`src/rtl/timing_gen.sv`:
```
// timing_gen: 4004 two-phase clock, subcycle sequencer and timing strobes; define TIMING_SINGLE_STEP_EN for step_mode/step stall control
module timing_gen #(
    parameter int PHASE_LEN = 17
) (
    input  logic       sysclk,
    input  logic       poc_n,
`ifdef TIMING_SINGLE_STEP_EN
    input  logic       step_mode,
    input  logic       step,
`endif
    output logic       clk1,
    output logic       clk2,
    output logic [2:0] subcycle,
    output logic       a12,
    output logic       a22,
    output logic       a32,
    output logic       m12,
    output logic       m22,
    output logic       x12,
    output logic       x22,
    output logic       x32,
    output logic       m12_m22_clk1_m11_m12,
    output logic       sync
);
    localparam logic [7:0] LAST = 8'(PHASE_LEN - 1);

    if (PHASE_LEN < 2 || PHASE_LEN > 255) begin : g_bad_len
        $error("timing_gen: PHASE_LEN must be in 2..255");
    end

    logic       run, armed, last, stall, n_armed, m11_n;
    logic [7:0] pcnt, n_pcnt, st, st_n;
    logic [1:0] slot, n_slot;
    logic [2:0] sub, n_sub, idx, idx1;

    assign last = pcnt == LAST;

`ifdef TIMING_SINGLE_STEP_EN
    logic [2:0] step_sync;
    logic       go, at_end;
    assign at_end = run && sub == 3'd7 && slot == 2'd3 && last;
    assign stall  = at_end && step_mode && !go;
    // Synchronise step, detect its rising edge, and arm one release only while stalled
    always_ff @(posedge sysclk or negedge poc_n)
        if (!poc_n) begin
            step_sync <= '0;
            go        <= 1'b0;
        end else begin
            step_sync <= {step_sync[1:0], step};
            go        <= stall && step_sync[1] && !step_sync[2];
        end
`else
    assign stall = 1'b0;
`endif

    // Next sequencer state and the strobes it implies; outputs are registered from these
    always_comb begin
        n_pcnt  = !run ? 8'd0 : stall ? pcnt : last ? 8'd0 : pcnt + 8'd1;
        n_slot  = !run ? 2'd0 : stall ? slot : slot + 2'(last);
        n_sub   = !run ? 3'd0 : stall ? sub : sub + 3'(last && slot == 2'd3);
        n_armed = armed || n_slot == 2'd2;
        idx     = n_slot[1] ? n_sub : n_sub - 3'd1;
        idx1    = n_slot != 2'd0 ? n_sub : n_sub - 3'd1;
        st_n    = n_armed ? 8'd1 << idx : 8'd0;
        // m11 starts as M1's clk1 pulse ends, so that pulse itself passes the clk1 term
        m11_n   = idx1 == 3'd3;
    end

    // Sequencer counters; the first edge after reset enters A1 slot 0
    always_ff @(posedge sysclk or negedge poc_n)
        if (!poc_n) begin
            run   <= 1'b0;
            armed <= 1'b0;
            pcnt  <= '0;
            slot  <= '0;
            sub   <= '0;
        end else begin
            run   <= 1'b1;
            armed <= n_armed;
            pcnt  <= n_pcnt;
            slot  <= n_slot;
            sub   <= n_sub;
        end

    // Registered clocks and strobes, changing on the same edge as their governing state
    always_ff @(posedge sysclk or negedge poc_n)
        if (!poc_n) begin
            clk1                 <= 1'b0;
            clk2                 <= 1'b0;
            st                   <= '0;
            sync                 <= 1'b0;
            m12_m22_clk1_m11_m12 <= 1'b0;
        end else begin
            clk1                 <= n_slot == 2'd0;
            clk2                 <= n_slot == 2'd2;
            st                   <= st_n;
            sync                 <= n_sub == 3'd7;
            m12_m22_clk1_m11_m12 <= st_n[3] || st_n[4] || (n_slot == 2'd0 && !(m11_n || st_n[3]));
        end

    assign subcycle = sub;
    assign {x32, x22, x12, m22, m12, a32, a22, a12} = st;
endmodule

```
`config.mk`:
```
export PLATFORM = asap7
export DESIGN_NAME = timing_gen
export DESIGN_NICKNAME = d
export VERILOG_FILES = /design/src/rtl/timing_gen.sv
export SDC_FILE = /design/constraint.sdc
export NUM_CORES = 1
export LEC_CHECK = 0
export ABC_CLOCK_PERIOD_IN_PS = 490
export BUFFER_PORTS_ARGS = -buffer_cell BUFx2_ASAP7_75t_R
export CAP_MARGIN = 20
export CORE_ASPECT_RATIO = 1.2
export CORE_MARGIN = 1
export CORE_UTILIZATION = 45
export CORNER = BC
export CTS_BUF_LIST = BUFx8_ASAP7_75t_R
export DETAILED_ROUTE_END_ITERATION = 7
export PLACE_DENSITY = 0.7
export REMOVE_ABC_BUFFERS = 1
export SLEW_MARGIN = 20
export SYNTH_ARGS = -nofsm -noshare
export SYNTH_HDL_FRONTEND = slang
export SYNTH_SLANG_ARGS = --single-unit
```
`constraint.sdc`:
```
# times in ps, capacitances in fF
create_clock -name sysclk -period 490 [get_ports sysclk]
set_clock_uncertainty 10 [all_clocks]
set_input_delay 49 -clock sysclk [delete_from_list [all_inputs] [get_ports sysclk]]
set_output_delay 49 -clock sysclk [all_outputs]
set_load 2 [all_outputs]
```
==> results of run 1 <==
## synth_stat cells, drive strengths merged
| library cell | number |
|---|---|
| AND3 | 12 |
| MAJ | 1 |
| INV | 24 |
| DFFASRHQN | 27 |
| OR5 | 5 |
| AND4 | 3 |
| BUF | 3 |
| NAND2 | 12 |
| OR3 | 7 |
| OR4 | 1 |
| NOR3 | 1 |
| AO32 | 1 |
| XOR2 | 2 |
| OAI21 | 2 |
| AO221 | 2 |
| NOR2 | 6 |
| AND2 | 14 |
| XNOR2 | 6 |
| OA21 | 1 |
| AO21 | 1 |
| TIEHI | 1 |
| OR2 | 2 |
| AND5 | 2 |
| OA211 | 1 |
## layout make-up
class | instances | share of cell area, %
Sequential cell | 27 | 41.3
Multi-Input combinational cell | 82 | 35.9
Tap cell | 54 | 6.36
Tie cell | 28 | 4.95
Timing Repair Buffer | 16 | 4.71
Inverter | 24 | 4.36
Clock buffer | 3 | 2.12
Clock inverter | 1 | 0.236
## layer usage
metal	GRT usage, %	vias to the layer above
M1	-	506
M3	10.3	77
M4	1.56	9
M2	10.6	678
M5	2.09	0
M6	0	0
M7	0	-
## flip-flops by register name, indices dropped and copies added, names as in the netlist
signal,cells
run,1
pcnt,8
st,8
slot,2
sync,1
clk1,1
m12_m22_clk1_m11_m12,1
subcycle,3
clk2,1
armed,1
## worst paths after layout
kind,slack (ps),startpoint,cells past startpoint,endpoint
min in group sysclk,45,subcycle[1],1,st[0]
worst min-delay path,15,poc_n,1,subcycle[0]
worst max register to register,227,run,7,m12_m22_clk1_m11_m12
worst max-delay path,227,run,7,m12_m22_clk1_m11_m12
worst min register to register,45,subcycle[1],1,st[0]
max in group asynchronous,437,poc_n,1,clk2
## through the flow
stage	worst slack [ps]	cells	hold slack [ps]	power [mW]
after floorplan	247	161	22.1	0.0590
after global placement	232	231	43.9	0.0611
after detailed placement	230	231	43.5	0.0612
after CTS	229	235	16.6	0.116
after global routing	221	235	17.0	0.118
final	227	235	15.0	0.114
## worst reg2reg max path, stage by stage (launching register included)
cell	delay, ps
DFFASRHQNx1	71
INVx1	61
AND3x1	30
NAND2x1	9
AND3x2	17
INVx2	8
AND5x2	28
AO221x2	17
## power by group
part,internal [mW],switching (mW),total [mW]
Combinational,0.00261,0.00549,0.00811
Sequential,0.0497,0.00221,0.0520
Clock,0.0286,0.0258,0.0544
Total,0.0809,0.0335,0.114
## logic make-up (layout without fill, tap and decap cells)
group	after synthesis	in the layout	share of synthesized area, %
AOI/OAI and AO/OA	8	8	4.68
xor gates and xnor gates	8	8	6.32
adders and majority gates	1	1	0.639
buffers and inverters	27	44	6.67
DFF	27	27	49.8
other	1	28	0.213
and+or+nand+nor	65	65	31.7
==> impl_results.md, run 1 <==
* CTS tree: done
* Critical path, cell by cell: INVx1 -> AND3x1 -> NAND2x1 -> AND3x2 -> INVx2 -> AND5x2 -> AO221x2
* CP startpoint kind: flop
* Syn avg cell area at 0.150 um2
* Total Neg Setup Slack at 0 ps
* Clock sinks at 27
* Placer Congestion at 0.490
* Post-DRT Antenna Nets at 0
* Post-CTS Setup Repair Bufs at 0
* Fin util at 55.7%
* Top area cells in the synthesized netlist: DFFASRHQNx1, AND2x2, AND3x1
* Synthesized area at 20.5 um2
* Synth Warn # at 1
* Core area at 44.5 um2
* Max transition margin at 70.0%
* Leakage power at 11.8 nW
* Drt via density at 5.40
* #FFs+latches synth at 27
* Minimum clock period at 263 ps
* Wire length on M2 at 107 um
* Vias in the first global route at 1159
* Final setup vio count at 0
* Inserted Diodes at 0
* Maximum cell stage delay along the critical path at 71 ps
* Area occupied by registers at 10.2 um2
* Yosys top cell by area: DFFASRHQNx1
* Max cap viols at 0
* M4 routed WL at 28 um
* Maximum root-to-sink buffer count at 2
* Top cell type's share of synthesized area at 49.8%
* Post-route cell area at 24.8 um2
* Nets at 184
* WL/cell at 1.28 um
* M3 WL at 156 um
* Area growth syn-to-layout at 20.5%
* Inserted Clock Buffers at 3
* Die footprint at 76.8 um2
* Top sig layer: M5
* Cts repair resizes at 0
* Share of layout cells above drive strength 1 at 30.4%
* Die Wd at 8.17 um
* Cts hold-fix bufs at 0
* Run status: complete, no violations
* Total gr overflow at 0
* Buf/Inv on CP at 2
* H-tree depth at 1
* Critical setup path kind: reg -> reg
* Most common cell after layout, fill and taps aside: TIEHIx1
* Peak supply drop at 1500 uV
* CTS Root Cell: BUFx8
* Yosys cell types at 32
* Port Buf Inserts at 16
* Placed cell area at 24.2 um2
* FILL cells at 237
* Rows at 27
* Total GRT Usage at 5.00%
* WP data required at 504 ps
* Hpwl dp at 225 um
* Power per cell area at 4620 nW/um2
* Crit path max fanout at 17
* Detailed Route Iter0 Violations at 19
* RSZ-0062 raised after global routing: false
* Starting Density at 46.2%
* Register area share after synthesis at 49.8%
* Worst-skew pair later-pin latency at 35 ps
* Hold Violations, Final at 0
* Arr. time, crit path at 277 ps
* Delay-heaviest family, CP: simple AND/OR/NAND/NOR gates
* Die height at 9.40 um
* Ports at 17
* DRT Wirelength at 300 um
* Commonest cells after routing, fill and taps aside: TIEHIx1, DFFASRHQNx1, INVx1
* Critical Path Sink Type: flop
* Worst-path clk slew at 14 ps
* Number of remaining DRC errors at 0
* Area of the multi-input gates at 8.89 um2
* Routed vias at 1270
* Crit share post-route at 53.7%
* Fmax at 3800 MHz
* Largest net degree at the start of global routing at 28
* Cells after synthesis at 137
* Pre-antenna DRT Iters at 2
* Crit path max-delay cell type: DFFASRHQNx1
* Slew Limit Fails at 0
* Min-delay worst type: in -> async
* Least-Margin Pin Slew at 96.2 ps
* First-pass GRT wire length at 495 um
(Power assumes the default switching activity.)
==> run 2, diff against run 1 <==
- ABC_AREA: unset -> 1
- ABC_CLOCK_PERIOD_IN_PS: 490 -> 243
- PLACE_DENSITY: 0.7 -> 0.69
- clock period: 490 -> 243 ps (I/O delays scaled with it)
==> run 2 against run 1 <==
  * The run now ends with setup timing unresolved
  * Largest power group unchanged
  * Worst hold slack lost 13 ps
  * Critical endpoint unchanged
  * Register-to-register slack got worse by 230 ps
  * Flip-flop and latch count unchanged
  * Design area is 20% higher
  * Cell count rose by 20%
==> impl_results.md, run 2 <==
* Run status: finished, violations left (was complete, no violations)
* Failing checks: setup timing
* Largest net degree at the start of global routing at 28 (unchanged)
* First-pass GRT wire length at 629 um (was 495 um)
* WP data required at 255 ps (was 504 ps)
* Commonest cells in the netlist: DFFASRHQNx1, INVx1, NOR2x1, NOR2x2 (was DFFASRHQNx1, INVx1, AND2x2, AND3x1, NAND2x1)
* Busiest grt layer: M3 (was M2)
* Critical path, cell by cell: NAND2x2 -> NOR2x2 -> NAND3x2 -> INVx2 -> OAI21x1 -> INVx5 -> NOR2x2 -> BUFx3 -> NAND2x1 -> AOI21x1 -> AOI21x1 -> NAND2x2 (was INVx1 -> AND3x1 -> NAND2x1 -> AND3x2 -> INVx2 -> AND5x2 -> AO221x2)
* Power per cell area at 7870 nW/um2 (was 4620 nW/um2)
* Leakage power at 17.1 nW (was 11.8 nW)
* Detailed Route Iter0 Violations at 14 (was 19)
* Port Buf Inserts at 16 (unchanged)
* Crit path max-delay cell type: DFFASRHQNx1 (unchanged)
* Drt via density at 4.98 (was 5.40)
* Fin util at 61.1% (was 55.7%)
* Maximum root-to-sink buffer count at 2 (unchanged)
* Core area at 48.6 um2 (was 44.5 um2)
* Placed cell area at 28.4 um2 (was 24.2 um2)
* Global Route M3 Usage at 14.7% (was 10.3%)
* Cells after synthesis at 152 (was 137)
* WL/cell at 1.30 um (was 1.28 um)
* Least-Margin Pin Slew at 88.6 ps (was 96.2 ps)
* Post-route cell area at 29.7 um2 (was 24.8 um2)
* Register area share after synthesis at 45.4% (was 49.8%)
* DRT Wirelength at 368 um (was 300 um)
* Count leader, synth: DFFASRHQNx1 (unchanged)
* RSZ-0062 raised after global routing: true (was false)
* Placer Congestion at 0.524 (was 0.490)
* Critical Path Sink Type: flop (unchanged)
* Vias in the first global route at 1468 (was 1159)
* Rows at 28 (was 27)
* Worst-skew pair later-pin latency at 36 ps (was 35 ps)
* Arr. time, crit path at 259 ps (was 277 ps)
* Critical setup path kind: reg -> reg (unchanged)
* Synthesized area at 22.6 um2 (was 20.5 um2)
* Worst setup margin at -4.20 ps (was 227 ps)
* Starting Density at 46.4% (was 46.2%)
* Synth Warn # at 1 (unchanged)
* Crit path max fanout at 5 (was 17)
* Slew Limit Fails at 0 (unchanged)
* Share of layout cells above drive strength 1 at 43.8% (was 30.4%)
* Fmax at 4050 MHz (was 3800 MHz)
* Fin Hold WS at 1.58 ps (was 15.0 ps)
* H-tree depth at 1 (unchanged)
* GR Layer Usage M4 at 1.25% (was 1.56%)
* Die Wd at 8.46 um (was 8.17 um)
* Pre-antenna DRT Iters at 3 (was 2)
* Number of remaining DRC errors at 0 (unchanged)
* Final setup vio count at 4 (was 0)
* Syn avg cell area at 0.148 um2 (was 0.150 um2)
* Buf/Inv on CP at 3 (was 2)
* Routed vias at 1404 (was 1270)
* Nets at 229 (was 184)
* CTS Root Cell: BUFx8 (unchanged)
* #FFs+latches synth at 27 (unchanged)
* Maximum cell stage delay along the critical path at 51 ps (was 71 ps)
* Area growth syn-to-layout at 31.7% (was 20.5%)
* Minimum clock period at 247 ps (was 263 ps)
* Dominant synthesized flop cell: DFFASRHQNx1 (unchanged)
* # placed instances at 273 (was 231)
* Inserted Diodes at 0 (unchanged)
* Die height at 9.75 um (was 9.40 um)
* Worst-path clk slew at 15 ps (was 14 ps)
* Peak supply drop at 2650 uV (was 1500 uV)
* Total GRT Usage at 6.06% (was 5.00%)
* Min-delay worst type: in -> async (unchanged)
* Top area cells in the synthesized netlist: DFFASRHQNx1, NOR2x1, NOR2x2 (was DFFASRHQNx1, AND2x2, AND3x1)
* Delay-heaviest family, CP: simple AND/OR/NAND/NOR gates (unchanged)
* Commonest cells after routing, fill and taps aside: TIEHIx1, BUFx3, DFFASRHQNx1 (was TIEHIx1, DFFASRHQNx1, INVx1)
* Yosys top cell by area: DFFASRHQNx1 (unchanged)
* Max cap viols at 0 (unchanged)
* Post-synthesis async set-or-reset flop share at 100% (unchanged)
* Total power draw at 0.234 mW (was 0.114 mW)
* Finished Layout Cells at 282 (was 235)
* Hpwl dp at 303 um (was 225 um)
* GR Layer Usage M2 at 11.2% (was 10.6%)
* Clock sinks at 27 (unchanged)
* Total gr overflow at 0 (unchanged)
* Yosys cell types at 26 (was 32)
* Inserted Clock Buffers at 3 (unchanged)
* Die footprint at 82.5 um2 (was 76.8 um2)
* CP startpoint kind: flop (unchanged)
* Top cell type's share of synthesized area at 45.4% (was 49.8%)
* CTS tree: done (unchanged)
* Post-DRT Antenna Nets at 0 (unchanged)
* Max transition margin at 72.3% (was 70.0%)
* Ports at 17 (unchanged)
* Crit share post-route at 102% (was 53.7%)
* Hold Violations, Final at 0 (unchanged)
## run 2: layout make-up
type                       count  area (um2)
multi-input combinational     87        10.5
inverter                      35        1.87
tap                           56        1.63
clock buffer                   3       0.525
clock inverter                 1      0.0437
timing repair buffer          45        3.69
tie                           28        1.22
sequential                    27        10.2
fill                         286        18.9
## run 2: repair_timing
item	CTS	global route
gates resized for setup	3	3
setup endpoints to repair	9	9
hold endpoints to repair	27	0
hold buffers	1	0
pin swaps	11	11
setup buffers	4	2
## run 2: logic make-up (layout without fill, tap and decap cells)
logic type,after synthesis,after routing,share of synthesized area [%]
AOI/OAI and AO/OA,20,20,9.76
xor gates and xnor gates,3,3,2.13
buffers and inverters,37,84,8.99
DFF,27,27,45.4
other,1,28,0.194
and+or+nand+nor,64,64,33.5
## run 2: per-layer routing
layer,wire length [um],vias to the layer above,share of wire [%]
M7,0,-,0
M6,0,0,0
M5,7,0,1.9
M4,12,15,3.3
M3,226,37,61
M2,122,779,33
M1,-,573,-
## run 2: where the power goes
group / switching, mW / internal [mW]
registers: 0.00221 / 0.100
logic: 0.0167 / 0.00693
clock network: 0.0505 / 0.0573
## run 2: metrics by stage
step | setup WS [ps] | TNS [ps]
global placement | -3.92 | -11.8
floorplan | -6.79 | -22.8
detailed placement | -6.05 | -21.6
global route | -12.5 | -64.8
finish | -4.20 | -5.30
CTS | -2.58 | -2.58
## run 2: worst reg2reg max path, stage by stage, from the launching register on
cell	delay (ps)
DFFASRHQNx1	51
NAND2x2	21
NOR2x2	16
NAND3x2	20
INVx2	7
OAI21x1	25
INVx5	12
NOR2x2	11
BUFx3	14
NAND2x1	7
AOI21x1	18
AOI21x1	14
NAND2x2	9
## run 2: worst paths after layout
| check | from | end | slack (ps) | depth (start not counted) |
|---|---|---|---|---|
| max | pcnt[6] | m12_m22_clk1_m11_m12 | -4 | 12 |
| min | poc_n | pcnt[5] | 2 | 2 |
| max reg2reg | pcnt[6] | m12_m22_clk1_m11_m12 | -4 | 12 |
| min reg2reg | armed | armed | 42 | 2 |
| max in group asynchronous | poc_n | m12_m22_clk1_m11_m12 | 202 | 2 |
| min in group sysclk | armed | armed | 42 | 2 |
